## src/rtl/kernel_sequencer_pkg.sv

```systemverilog
// kernel_sequencer shared definitions: register map, CTRL/STATUS bit
// positions, feed FSM states and the LENGTH saturation helper.
package kernel_sequencer_pkg;

    localparam int ADDR_W = 8;
    localparam int DATA_W = 32;
    localparam int LEN_W  = 9;

    localparam logic [LEN_W-1:0] MAX_LENGTH = 9'd256;

    localparam logic [ADDR_W-1:0] REG_CTRL     = 8'h00;
    localparam logic [ADDR_W-1:0] REG_STATUS   = 8'h01;
    localparam logic [ADDR_W-1:0] REG_LENGTH   = 8'h02;
    localparam logic [ADDR_W-1:0] REG_BASE_IN  = 8'h03;
    localparam logic [ADDR_W-1:0] REG_BASE_OUT = 8'h04;
    localparam logic [ADDR_W-1:0] REG_RES_CNT  = 8'h05;
    localparam logic [ADDR_W-1:0] REG_CYCLES   = 8'h06;

    localparam int CTRL_START  = 0;
    localparam int CTRL_ABORT  = 1;
    localparam int CTRL_IRQ_EN = 2;

    localparam int STAT_BUSY    = 0;
    localparam int STAT_DONE    = 1;
    localparam int STAT_ABORTED = 2;

    typedef enum logic [2:0] {
        S_IDLE,
        S_ISSUE,
        S_CAPTURE,
        S_PRESENT,
        S_DRAIN
    } feed_state_t;

    function automatic logic [LEN_W-1:0] sat_length(input logic [DATA_W-1:0] v);
        return (v > 32'(MAX_LENGTH)) ? MAX_LENGTH : v[LEN_W-1:0];
    endfunction

endpackage

```

## src/rtl/kernel_sequencer_csr.sv

```systemverilog
// kernel_sequencer register block: write decode, sticky DONE/ABORTED,
// configuration registers, registered readback (latency 1) and irq.
// Ports: ctrl_* register bus; busy/start_go/set_done/set_aborted and
// result_count/cycles from the sequencer; start_req/abort_req pulses and
// length/base_in/base_out configuration back to it; irq out.
module kernel_sequencer_csr
    import kernel_sequencer_pkg::*;
(
    input  logic              clk,
    input  logic              rst_n,
    input  logic [ADDR_W-1:0] ctrl_address,
    input  logic              ctrl_read,
    input  logic              ctrl_write,
    input  logic [DATA_W-1:0] ctrl_writedata,
    output logic [DATA_W-1:0] ctrl_readdata,
    input  logic              busy,
    input  logic              start_go,
    input  logic              set_done,
    input  logic              set_aborted,
    input  logic [LEN_W-1:0]  result_count,
    input  logic [DATA_W-1:0] cycles,
    output logic              start_req,
    output logic              abort_req,
    output logic [LEN_W-1:0]  length,
    output logic [ADDR_W-1:0] base_in,
    output logic [ADDR_W-1:0] base_out,
    output logic              irq
);

    logic wr_ctrl;
    logic wr_status;
    logic wr_length;
    logic wr_base_in;
    logic wr_base_out;
    logic irq_en;
    logic done;
    logic aborted;
    logic [DATA_W-1:0] rd_mux;

    always_comb begin
        wr_ctrl     = 1'b0;
        wr_status   = 1'b0;
        wr_length   = 1'b0;
        wr_base_in  = 1'b0;
        wr_base_out = 1'b0;
        if (ctrl_write) begin
            unique case (1'b1)
                (ctrl_address == REG_CTRL):     wr_ctrl     = 1'b1;
                (ctrl_address == REG_STATUS):   wr_status   = 1'b1;
                (ctrl_address == REG_LENGTH):   wr_length   = 1'b1;
                (ctrl_address == REG_BASE_IN):  wr_base_in  = 1'b1;
                (ctrl_address == REG_BASE_OUT): wr_base_out = 1'b1;
                default: ;
            endcase
        end
    end

    // ABORT dominates: a combined START|ABORT write never launches a job.
    assign start_req = wr_ctrl & ctrl_writedata[CTRL_START]
                     & ~ctrl_writedata[CTRL_ABORT];
    assign abort_req = wr_ctrl & ctrl_writedata[CTRL_ABORT];

    assign irq = done & irq_en;

    always_ff @(posedge clk) begin
        if (!rst_n) begin
            irq_en   <= 1'b0;
            done     <= 1'b0;
            aborted  <= 1'b0;
            length   <= '0;
            base_in  <= '0;
            base_out <= '0;
        end else begin
            if (wr_ctrl)
                irq_en <= ctrl_writedata[CTRL_IRQ_EN];
            // A zero-length START both clears and sets DONE; setting wins.
            if (set_done)
                done <= 1'b1;
            else if (start_go)
                done <= 1'b0;
            else if (wr_status && ctrl_writedata[STAT_DONE])
                done <= 1'b0;
            if (set_aborted)
                aborted <= 1'b1;
            else if (start_go)
                aborted <= 1'b0;
            if (!busy) begin
                if (wr_length)
                    length <= sat_length(ctrl_writedata);
                if (wr_base_in)
                    base_in <= ctrl_writedata[ADDR_W-1:0];
                if (wr_base_out)
                    base_out <= ctrl_writedata[ADDR_W-1:0];
            end
        end
    end

    always_comb begin
        rd_mux = '0;
        unique case (1'b1)
            (ctrl_address == REG_CTRL):
                rd_mux[CTRL_IRQ_EN] = irq_en;
            (ctrl_address == REG_STATUS): begin
                rd_mux[STAT_BUSY]    = busy;
                rd_mux[STAT_DONE]    = done;
                rd_mux[STAT_ABORTED] = aborted;
            end
            (ctrl_address == REG_LENGTH):
                rd_mux[LEN_W-1:0] = length;
            (ctrl_address == REG_BASE_IN):
                rd_mux[ADDR_W-1:0] = base_in;
            (ctrl_address == REG_BASE_OUT):
                rd_mux[ADDR_W-1:0] = base_out;
            (ctrl_address == REG_RES_CNT):
                rd_mux[LEN_W-1:0] = result_count;
            (ctrl_address == REG_CYCLES):
                rd_mux = cycles;
            default: ;
        endcase
    end

    always_ff @(posedge clk) begin
        if (!rst_n)
            ctrl_readdata <= '0;
        else if (ctrl_read)
            ctrl_readdata <= rd_mux;
    end

endmodule

```

## src/rtl/kernel_sequencer.sv

```systemverilog
// kernel_sequencer: streams LENGTH words from the input buffer into a
// kernel and writes its results to the output buffer, then flags DONE.
// Ports: clk_clk/reset_reset_n (sync, active-low); ctrl_* HPS register
// port; in_ram_* input buffer read; out_ram_* output buffer write;
// k_in_* / k_out_* kernel streams; k_flush abort pulse; irq.
// Option: KERNEL_SEQUENCER_CYCLE_COUNT_EN enables the BUSY cycle counter.
module kernel_sequencer
    import kernel_sequencer_pkg::*;
(
    input  logic              clk_clk,
    input  logic              reset_reset_n,
    input  logic [ADDR_W-1:0] ctrl_address,
    input  logic              ctrl_read,
    input  logic              ctrl_write,
    input  logic [DATA_W-1:0] ctrl_writedata,
    output logic [DATA_W-1:0] ctrl_readdata,
    output logic [ADDR_W-1:0] in_ram_address,
    input  logic [DATA_W-1:0] in_ram_readdata,
    output logic [ADDR_W-1:0] out_ram_address,
    output logic              out_ram_write,
    output logic [DATA_W-1:0] out_ram_writedata,
    output logic              k_in_valid,
    input  logic              k_in_ready,
    output logic [DATA_W-1:0] k_in_data,
    input  logic              k_out_valid,
    output logic              k_out_ready,
    input  logic [DATA_W-1:0] k_out_data,
    output logic              k_flush,
    output logic              irq
);

    feed_state_t state;
    feed_state_t state_nxt;

    logic [LEN_W-1:0]  rd_cnt;
    logic [LEN_W-1:0]  rd_cnt_inc;
    logic [LEN_W-1:0]  wr_cnt;
    logic [LEN_W-1:0]  wr_cnt_nxt;
    logic [LEN_W-1:0]  length;
    logic [ADDR_W-1:0] base_in;
    logic [ADDR_W-1:0] base_out;
    logic [DATA_W-1:0] operand;
    logic [DATA_W-1:0] cycles;

    logic busy;
    logic start_req;
    logic abort_req;
    logic start_go;
    logic abort_go;
    logic set_done;
    logic in_fire;
    logic out_fire;
    logic all_written;

    kernel_sequencer_csr u_csr (
        .clk            (clk_clk),
        .rst_n          (reset_reset_n),
        .ctrl_address   (ctrl_address),
        .ctrl_read      (ctrl_read),
        .ctrl_write     (ctrl_write),
        .ctrl_writedata (ctrl_writedata),
        .ctrl_readdata  (ctrl_readdata),
        .busy           (busy),
        .start_go       (start_go),
        .set_done       (set_done),
        .set_aborted    (abort_go),
        .result_count   (wr_cnt),
        .cycles         (cycles),
        .start_req      (start_req),
        .abort_req      (abort_req),
        .length         (length),
        .base_in        (base_in),
        .base_out       (base_out),
        .irq            (irq)
    );

    assign busy        = (state != S_IDLE);
    assign k_in_valid  = (state == S_PRESENT);
    assign k_in_data   = operand;
    assign in_fire     = k_in_valid & k_in_ready;
    assign k_out_ready = busy & (wr_cnt < length);
    assign out_fire    = k_out_valid & k_out_ready;
    assign rd_cnt_inc  = rd_cnt + 9'd1;
    assign wr_cnt_nxt  = wr_cnt + {8'd0, out_fire};

    // Look at the post-write count so DONE lands the cycle after the
    // last result write rather than one cycle later.
    assign all_written = (wr_cnt_nxt == length);

    // Addresses wrap naturally in 8 bits; idle values are held at zero.
    assign in_ram_address    = (state == S_ISSUE) ? base_in + rd_cnt[7:0] : '0;
    assign out_ram_write     = out_fire;
    assign out_ram_address   = out_fire ? base_out + wr_cnt[7:0] : '0;
    assign out_ram_writedata = out_fire ? k_out_data : '0;

    always_comb begin
        state_nxt = state;
        start_go  = 1'b0;
        abort_go  = 1'b0;
        set_done  = 1'b0;
        if (busy && abort_req) begin
            abort_go  = 1'b1;
            state_nxt = S_IDLE;
        end else begin
            unique case (state)
                S_IDLE: begin
                    if (start_req) begin
                        start_go = 1'b1;
                        if (length == '0)
                            set_done = 1'b1;
                        else
                            state_nxt = S_ISSUE;
                    end
                end
                S_ISSUE:   state_nxt = S_CAPTURE;
                S_CAPTURE: state_nxt = S_PRESENT;
                S_PRESENT: begin
                    if (in_fire) begin
                        if (rd_cnt_inc < length) begin
                            state_nxt = S_ISSUE;
                        end else if (all_written) begin
                            state_nxt = S_IDLE;
                            set_done  = 1'b1;
                        end else begin
                            state_nxt = S_DRAIN;
                        end
                    end
                end
                S_DRAIN: begin
                    if (all_written) begin
                        state_nxt = S_IDLE;
                        set_done  = 1'b1;
                    end
                end
                default: state_nxt = S_IDLE;
            endcase
        end
    end

    always_ff @(posedge clk_clk) begin
        if (!reset_reset_n) begin
            state   <= S_IDLE;
            rd_cnt  <= '0;
            wr_cnt  <= '0;
            operand <= '0;
            k_flush <= 1'b0;
        end else begin
            state   <= state_nxt;
            k_flush <= abort_go;
            if (start_go) begin
                rd_cnt <= '0;
                wr_cnt <= '0;
            end else begin
                if (in_fire)
                    rd_cnt <= rd_cnt_inc;
                wr_cnt <= wr_cnt_nxt;
            end
            if (state == S_CAPTURE)
                operand <= in_ram_readdata;
        end
    end

`ifdef KERNEL_SEQUENCER_CYCLE_COUNT_EN
    always_ff @(posedge clk_clk) begin
        if (!reset_reset_n)
            cycles <= '0;
        else if (start_go)
            cycles <= '0;
        else if (busy && (cycles != '1))
            cycles <= cycles + 32'd1;
    end
`else
    assign cycles = '0;
`endif

endmodule

```

## config.mk

```make
export PLATFORM = ihp-sg13g2
export DESIGN_NAME = kernel_sequencer
export DESIGN_NICKNAME = d
export VERILOG_FILES = /design/src/rtl/kernel_sequencer_pkg.sv /design/src/rtl/kernel_sequencer_csr.sv /design/src/rtl/kernel_sequencer.sv
export SDC_FILE = /design/constraint.sdc
export NUM_CORES = 1
export LEC_CHECK = 0
export BUFFER_PORTS_ARGS = -buffer_cell sg13g2_buf_2
export CORE_ASPECT_RATIO = 0.75
export CORE_UTILIZATION = 30
export CTS_CLUSTER_SIZE = 8
export DETAILED_ROUTE_END_ITERATION = 7
export MAX_ROUTING_LAYER = Metal4
export PLACE_DENSITY = 0.56
export SLEW_MARGIN = 20
export SYNTH_ARGS = -nofsm -noshare
export SYNTH_HDL_FRONTEND = slang
export SYNTH_SLANG_ARGS = --single-unit
```

## constraint.sdc

```tcl
create_clock -name clk_clk -period 2.4 [get_ports clk_clk]
set_clock_uncertainty 0.2 [all_clocks]
set_input_delay 0.36 -clock clk_clk [delete_from_list [all_inputs] [get_ports clk_clk]]
set_output_delay 0.36 -clock clk_clk [all_outputs]
set_load 0.02 [all_outputs]
```

==> results.txt, run 1 <==
Failing checks -> max-fanout violations, negative setup slack
WP depth -> 12
# rows -> 44
Final setup fails -> 4
Critical path capture point type -> output pin
Part of the power in registers -> 0.556
Top delay family on crit path -> compound AO/OA/AOI/OAI gates
Min-Delay Path Class -> primary input to flip-flop
# DRC -> 0
Synth area leaders -> dfrbpq_1, a21oi_1, nand2_1, nor2_1, nand3_1
Starting Density -> 0.310
Final Core Density -> 0.406
RR Startpoint -> rd_cnt[2]
Final period utilization -> 1.06
Power Total -> 3.71 mW
Largest net degree at the start of global routing -> 17
Switch Pwr -> 0.579 mW
Max Fclk -> 0.394 GHz
Sink Count -> 91
Nets@finish -> 1325
TritonCTS clock tree -> built
Worst vdd ir -> 5.97 mV
Root buffer cell -> buf_8
DP Area -> 14100 um^2
Avg Vias per Cell -> 5.45
Synthesis Warnings -> 1
Fin. max-slew vios -> 0
Beginning of the critical path -> u_csr.base_in[1]
Post-synthesis sequential area ratio -> 0.380
Cell type with the highest aggregate area in the netlist -> dfrbpq_1
Core Box Area -> 37900 um^2
Final ANT Viol Nets -> 0
CP max FO -> 4
Area added between synthesis and finish -> 31.1%
Buf/Inv on CP -> 2
Global-route wire length before repair -> 48000 um
Total CTS buffers -> 17
Die height -> 206 um
Design area -> 15400 um^2
Worst endpoint data arrival time -> 1.98 ns
Drt wl/cell -> 26.3 um
Min Clock Period, post-route -> 2.54 ns
Outcome -> complete, but fails checks
Worst setup slack after layout -> -0.139 ns
Switching share of total power -> 0.156
Slowest cell on the critical path -> dfrbpq_2
Setup WS pre-CTS -> 0.145 ns
DPL Wire Length -> 26400 um
Min Hold Slack -> 0.0312 ns
Synth cell types -> 40
Num ports -> 227
Die width -> 263 um
Clock share of power -> 0.401
Vias in the first global route -> 7093
Worst-path cell chain -> a22oi_1 > o21ai_1 > a21o_1 > o21ai_1 > buf_1 > nand3_1 > a21o_1 > o21ai_1 > a21oi_1 > or3_1 > a21oi_2 > buf_8
Max Cap Viol -> 0
CP max stage delay -> 0.19 ns
Final hold viol count -> 0
Multi-input logic area -> 6150 um^2
R2R depth -> 12
Synthesis-stage register bit count -> 91
Syn Inst Count -> 840
Final WL -> 32100 um
Clock Path Buffers -> 2
Global placement routability congestion -> 0.722
Crit start category -> flip-flop
Required @ worst endpoint -> 1.84 ns
Mapped cell area -> 11700 um^2
RSZ-0062 raised after global routing -> true
Routed vias -> 6634
ANT cells -> 0
Tightest Pin Transition -> 0.238 ns
P_int -> 3.13 mW
Leading cell type in the layout, fill and taps excluded -> buf_2
Initial antenna violation count -> 0
Tapcells -> 0
Worst-path clk slew -> 0.03 ns
Drt first pass iters -> 4
Ys flop type -> dfrbpq_1
Crit path top cell by count -> o21ai_1
Grt ovf -> 0
P_leak -> 1470 nW
Max-fanout violation count -> 1
End of the worst register-to-register path -> state[2]
Initial DRC count -> 289
Syn avg cell area -> 14.0 um^2
Htree depth -> 4
Fill count -> 2460
Die Area -> 54400 um^2
CP endpoint -> in_ram_address[7]
Top-area cell type share of the netlist area -> 0.380
Slew margin rel. -> 0.905
Fraction of layout cells with a size suffix above 1 -> 0.233
Setup CP Type -> flip-flop to output pin
R2R Setup Slk -> 0.14 ns
Power per Cell Area -> 241 nW/um^2
Storage element area -> 4480 um^2
Comb pwr share -> 0.043
PortBufs -> 203
Latest clock arrival within the worst-skew pair -> 0.30 ns
Aggregate global-route resource usage -> 0.107
Commonest cells after routing, fill and taps aside -> buf_2, buf_1, tiehi, a21oi_1, nand2_1
[state kept, by name (all words and copies together), names as in the netlist]
signal               count
rd_cnt                   9
u_csr.length             9
k_in_data               32
u_csr.aborted            1
k_flush                  1
wr_cnt                   9
u_csr.done               1
u_csr.base_out           8
u_csr.base_in            8
state                    3
u_csr.ctrl_readdata      9
u_csr.irq_en             1
[kinds of logic (layout without fill, tap and decap cells)]
group,after synthesis,in the layout,synth area share
xor gates and xnor gates,49,49,0.0606
and+or+nand+nor,392,392,0.297
other,2,114,0.00124
AOI/OAI and AO/OA,180,180,0.153
muxes,5,5,0.00772
buffers and inverters,121,387,0.101
DFF,91,91,0.380
[layout make-up]
| type | instances | share of cell area |
|---|---|---|
| clock buffers | 17 | 0.0487 |
| clock inverters | 5 | 0.00177 |
| inverters | 27 | 0.0104 |
| multi-input cells | 626 | 0.400 |
| flip-flops and latches | 91 | 0.291 |
| tie cells | 114 | 0.0537 |
| repair buffers | 338 | 0.195 |
[worst min-delay path, delay by kind of cell]
family,cells,cell delay (ns)
AOI/OAI and AO/OA,1,0.05
buffers and inverters,1,0.06
and+or+nand+nor,1,0.03
[cells in the mapped netlist (18+ instances only)]
cell type,instances
nor2b_1,20
inv_1,25
nand4_1,18
nand2_1,89
dfrbpq_1,91
and2_1,44
nand2b_1,29
a22oi_1,19
a21oi_1,95
xnor2_1,32
nand3_1,52
buf_1,61
o21ai_1,39
nor2_1,73
[power by group through the flow]
stage / Clock [mW] / Sequential (mW) / Combinational (mW)
2_1_floorplan: 0 / 2.08 / 0.0698
3_3_place_gp: 0 / 2.08 / 0.152
3_5_place_dp: 0 / 2.08 / 0.153
4_1_cts: 1.52 / 2.06 / 0.154
5_1_grt: 1.58 / 2.06 / 0.174
6_report: 1.49 / 2.06 / 0.158
[routing by layer]
layer   track usage  vias to the layer above  wire length [um]
Metal5            -                        -                 0
Metal1            -                     3540                 -
Metal4     0.000481                        0               596
Metal3        0.134                       91             14700
Metal2        0.178                     3003             16700
[timing repair]
item	CTS	global route
endpoints found under the setup margin	35	46
resized for setup	17	30
endpoints found under the hold margin	0	0
pin swaps	17	25
setup buffers	50	8
hold buffers	0	0
[worst min-delay path by stage]
| stage | slack, ns | to | startpoint | depth (start not counted) |
|---|---|---|---|---|
| floorplan | 0.08 | wr_cnt[8] | wr_cnt[8] | 2 |
| global placement | 0.09 | k_in_data[10] | k_in_data[10] | 2 |
| detailed placement | 0.09 | k_in_data[20] | k_in_data[20] | 2 |
| CTS | 0.0003 | k_in_data[16] | in_ram_readdata[16] | 3 |
| global route | 0.004 | k_in_data[30] | in_ram_readdata[30] | 3 |
| finish | 0.03 | k_in_data[10] | in_ram_readdata[10] | 3 |
[metrics by stage]
stage	instances	TNS (ns)
floorplan	952	0
global placement	1152	0
detailed placement	1152	0
CTS	1223	-0.160
global route	1218	-1.85
finish	1218	-0.286
(Power assumes the default switching activity.)
==> run 2, diff against run 1 <==
==> constraint.sdc (replaced) <==
create_clock -name clk_clk -period 3.3 [get_ports clk_clk]
set_clock_uncertainty 0.2 [all_clocks]
set_input_delay 0.66 -clock clk_clk [delete_from_list [all_inputs] [get_ports clk_clk]]
set_output_delay 0.66 -clock clk_clk [all_outputs]
set_load 0.02 [all_outputs]
==> results.txt, run 2 (synthesis gave the netlist of run 1 again) <==
RR Startpoint -> wr_cnt[1]
Core Box Area -> 37900 um^2
Area added between synthesis and finish -> 24.8%
Htree depth -> 4
Worst setup slack after layout -> 0.304 ns
P_leak -> 1510 nW
Initial antenna violation count -> 0
Crit path top cell by count -> o21ai_1
Cell Count, Final, Fillers Out -> 1153
# rows -> 44
Initial DRC count -> 272
Die width -> 263 um
DPL Wire Length -> 26200 um
Outcome -> complete, but fails checks
TritonCTS clock tree -> built
Setup WS pre-CTS -> 0.605 ns
Hold_sp -> k_in_data[1]
Root buffer cell -> buf_8
Clock Path Buffers -> 2
CP max stage delay -> 0.21 ns
Hold Path Depth -> 2
Die height -> 206 um
Num ports -> 227
Routed vias -> 6414
Avg Vias per Cell -> 5.56
Final ANT Viol Nets -> 0
CP max FO -> 8
Design area -> 14700 um^2
Fin. max-slew vios -> 0
Worst vdd ir -> 6.21 mV
Worst endpoint data arrival time -> 2.14 ns
Slowest cell on the critical path -> dfrbpq_1
Required @ worst endpoint -> 2.44 ns
Total CTS buffers -> 17
Hold Buf Count CTS -> 0
Global-route wire length before repair -> 46800 um
Crit start category -> flip-flop
# DRC -> 0
Drt wl/cell -> 27.2 um
Nets@finish -> 1260
Resized Gates After CTS -> 0
Power Total -> 2.70 mW
Failing checks -> max-fanout violations
Leading cell type in the layout, fill and taps excluded -> buf_2
End of the worst register-to-register path -> u_csr.done
Final Core Density -> 0.386
Worst-path cell chain -> buf_1 > a22oi_1 > o21ai_1 > a21o_1 > o21ai_1 > nand3_1 > a21o_1 > o21ai_1 > a21oi_1 > or3_1 > a21oi_1 > buf_2
Commonest cells after routing, fill and taps aside -> buf_2, a21oi_1, dfrbpq_1, tiehi, nand2_1
PortBufs -> 203
Final WL -> 31300 um
TNS Setup -> 0 ns
Min Hold Slack -> 0.0956 ns
Starting Density -> 0.310
Tapcells -> 0
Slew margin rel. -> 0.825
ANT cells -> 0
RSZ-0062 raised after global routing -> false
WHS Endpoint -> k_in_data[1]
Drt first pass iters -> 4
Latest clock arrival within the worst-skew pair -> 0.30 ns
Max-fanout violation count -> 1
Cells after DPL -> 1131
Aggregate global-route resource usage -> 0.104
Min-Delay Path Class -> flip-flop to flip-flop
Final setup fails -> 0
Final period utilization -> 0.908
Setup bufs post-CTS -> 0
Grt ovf -> 0
Vias in the first global route -> 6791
Max Fclk -> 0.334 GHz
Worst-path clk slew -> 0.03 ns
DP Area -> 13900 um^2
Final hold viol count -> 0
Critical path capture point type -> output pin
Setup CP Type -> flip-flop to output pin
Die Area -> 54400 um^2
Sink Count -> 91
R2R Setup Slk -> 0.79 ns
Tightest Pin Transition -> 0.440 ns
R2R depth -> 12
Number of flip-flops in the largest register -> 32
Max Cap Viol -> 0
Power per Cell Area -> 184 nW/um^2
Global placement routability congestion -> 0.723
Fraction of layout cells with a size suffix above 1 -> 0.209
Largest net degree at the start of global routing -> 17
Min Clock Period, post-route -> 3.00 ns
Fill count -> 2491
==> run 2: cell count changes in the layout (fill, tap and decap cells not counted), moves of 6 or more <==
cell / delta
dfrbpq_2: -10
buf_8: -10
nor2_2: -6
dfrbpq_1: +10
nor2_1: +6
buf_1: -49
==> run 2: cell type report <==
| class | instances | area, um^2 | share of cell area |
|---|---|---|---|
| Timing Repair Buffer | 273 | 2350 | 0.160 |
| Sequential cell | 91 | 4460 | 0.304 |
| Clock inverter | 5 | 27.2 | 0.00186 |
| Multi-Input combinational cell | 626 | 6090 | 0.415 |
| Clock buffer | 17 | 749 | 0.0511 |
| Inverter | 27 | 154 | 0.0105 |
| Tie cell | 114 | 827 | 0.0565 |
==> run 2: critical path: cells and delay by family, from the launching register on <==
kind	cells	cell delay (ns)
AO/OA/AOI/OAI	8	1.07
buffers and inverters	2	0.27
flip-flops	1	0.21
AND/OR/NAND/NOR	2	0.28
==> run 2: routing by layer <==
layer   track usage  vias to the layer above  wire, um
Metal1            -                     3410         -
Metal2        0.175                     2903     16200
Metal3        0.130                      101     14500
Metal4     0.000882                        0       622
Metal5            -                        -         0
==> run 2: worst max path at each step <==
| stage | from | slack (ns) | end | depth (start not counted) |
|---|---|---|---|---|
| global placement | ctrl_address[6] | 0.69 | rd_cnt[5] | 9 |
| global route | rd_cnt[1] | 0.08 | in_ram_address[7] | 12 |
| CTS | rd_cnt[1] | 0.29 | in_ram_address[7] | 12 |
| floorplan | k_out_valid | 0.89 | out_ram_writedata[22] | 7 |
| detailed placement | ctrl_address[6] | 0.60 | rd_cnt[1] | 9 |
| finish | rd_cnt[1] | 0.30 | in_ram_address[7] | 12 |
==> run 2: power breakdown <==
group / switching, mW / internal [mW] / total (mW)
combinational: 0.0674 / 0.0450 / 0.112
clock: 0.353 / 0.730 / 1.08
sequential: 0.00170 / 1.50 / 1.50
total: 0.422 / 2.27 / 2.70
==> run 3, diff against run 2 <==
CORE_UTILIZATION = 54   (was 30)
HOLD_SLACK_MARGIN = 0.06   (was unset)
PLACE_DENSITY = 0.88   (was 0.56)
clock period = 3.26 ns   (was 3.3 ns; I/O delays follow)
==> results.txt, run 3 (synthesis gave the netlist of run 1 again) <==
RSZ-0062 raised after global routing -> false
Max-fanout violation count -> 1
Nets@finish -> 1260
Core Box Area -> 21200 um^2
Number of flip-flops in the largest register -> 32
Area added between synthesis and finish -> 24.7%
Root buffer cell -> buf_8
Min Clock Period, post-route -> 3.09 ns
Tightest Pin Transition -> 0.576 ns
Min-Delay Path Class -> flip-flop to flip-flop
Global-route wire length before repair -> 44100 um
Setup CP Type -> flip-flop to output pin
P_leak -> 495 nW
Worst vdd ir -> 3.42 mV
Fin. max-slew vios -> 0
Initial antenna violation count -> 0
Slowest cell on the critical path -> dfrbpq_1
Setup bufs post-CTS -> 0
Resized Gates After CTS -> 0
ANT cells -> 0
Routed vias -> 6622
Sink Count -> 91
Worst-path clk slew -> 0.03 ns
Largest net degree at the start of global routing -> 17
Critical path capture point type -> output pin
Die height -> 163 um
Fill count -> 1028
Fraction of layout cells with a size suffix above 1 -> 0.208
Crit path top cell by count -> o21ai_1
Grt ovf -> 0
Final hold viol count -> 0
Latest clock arrival within the worst-skew pair -> 0.30 ns
Total CTS buffers -> 17
PortBufs -> 203
Leading cell type in the layout, fill and taps excluded -> buf_2
Hold Buf Count CTS -> 0
Outcome -> complete, but fails checks
RR Startpoint -> rd_cnt[0]
CP max stage delay -> 0.21 ns
TritonCTS clock tree -> built
CP max FO -> 8
DPL Wire Length -> 24000 um
Avg Vias per Cell -> 5.74
Drt wl/cell -> 25.4 um
Max Cap Viol -> 0
Aggregate global-route resource usage -> 0.159
Final period utilization -> 0.947
Num ports -> 227
Clock Path Buffers -> 2
Crit start category -> flip-flop
Vias in the first global route -> 6633
TNS Setup -> 0 ns
End of the worst register-to-register path -> state[0]
Max Fclk -> 0.324 GHz
Tapcells -> 0
Global placement routability congestion -> 0.758
Worst endpoint data arrival time -> 2.24 ns
Hold Path Depth -> 2
# rows -> 33
R2R Setup Slk -> 0.61 ns
Final ANT Viol Nets -> 0
Initial DRC count -> 448
# DRC -> 0
Starting Density -> 0.554
Die Area -> 33400 um^2
Htree depth -> 4
Failing checks -> max-fanout violations
Worst-path cell chain -> buf_1 > a22oi_1 > o21ai_1 > a21o_1 > o21ai_1 > nand3_1 > a21o_1 > o21ai_1 > a21oi_1 > or3_1 > a21oi_1 > buf_2
WHS Endpoint -> k_in_data[28]
Power per Cell Area -> 185 nW/um^2
Die width -> 205 um
Hold_sp -> k_in_data[28]
Slew margin rel. -> 0.770
Required @ worst endpoint -> 2.41 ns
Drt first pass iters -> 5
Final setup fails -> 0
Commonest cells after routing, fill and taps aside -> buf_2, a21oi_1, dfrbpq_1, tiehi, nand2_1
R2R depth -> 11
Min Hold Slack -> 0.0948 ns
Final WL -> 29300 um
[run 3: stage by stage]
step / cell area [um^2] / utilization / total power, mW / setup WS [ns] / std cells
after floorplan: 12600 / - / 1.59 / 0.866 / 952
after global placement: 13900 / 0.654 / 1.64 / 0.694 / 1130
after detailed placement: 13900 / 0.654 / 1.64 / 0.544 / 1130
after CTS: 14600 / 0.691 / 2.72 / 0.225 / 1152
after global routing: 14700 / 0.691 / 2.78 / 0.00270 / 1153
final: 14700 / 0.691 / 2.72 / 0.172 / 1153
[run 3: worst max-delay path: cells and delay by family (launching register included)]
kind / cells / cell delay [ns]
simple gates: 2 / 0.29
compound gates: 8 / 1.16
flops: 1 / 0.21
buf+inv: 2 / 0.27
[run 3: routing by layer]
metal | global-route usage | wire length, um
Metal4 | 0.00284 | 1380
Metal5 | - | 0
Metal2 | 0.277 | 14900
Metal3 | 0.189 | 13000
[run 3: worst max path at each step]
stage | from | endpoint | slack (ns) | cells past startpoint
5_1_grt | wr_cnt[1] | out_ram_address[7] | 0.003 | 12
3_5_place_dp | wr_cnt[1] | out_ram_address[7] | 0.54 | 12
2_1_floorplan | k_out_valid | out_ram_writedata[22] | 0.87 | 7
3_3_place_gp | wr_cnt[1] | out_ram_address[7] | 0.69 | 12
6_report | wr_cnt[1] | out_ram_address[7] | 0.17 | 12
4_1_cts | wr_cnt[1] | out_ram_address[7] | 0.23 | 12
[run 3: power by group]
group | internal [mW] | switching, mW
logic | 0.0457 | 0.0696
registers | 1.52 | 0.00183
clock network | 0.738 | 0.344
[run 3: layout make-up]
type                    count  area (um^2)  area share
multi-input cells         626         6090       0.415
inverters                  27          154      0.0105
clock inverters             5         27.2     0.00186
repair buffers            273         2350       0.160
tie cells                 114          827      0.0565
flip-flops and latches     91         4460       0.304
clock buffers              17          749      0.0511
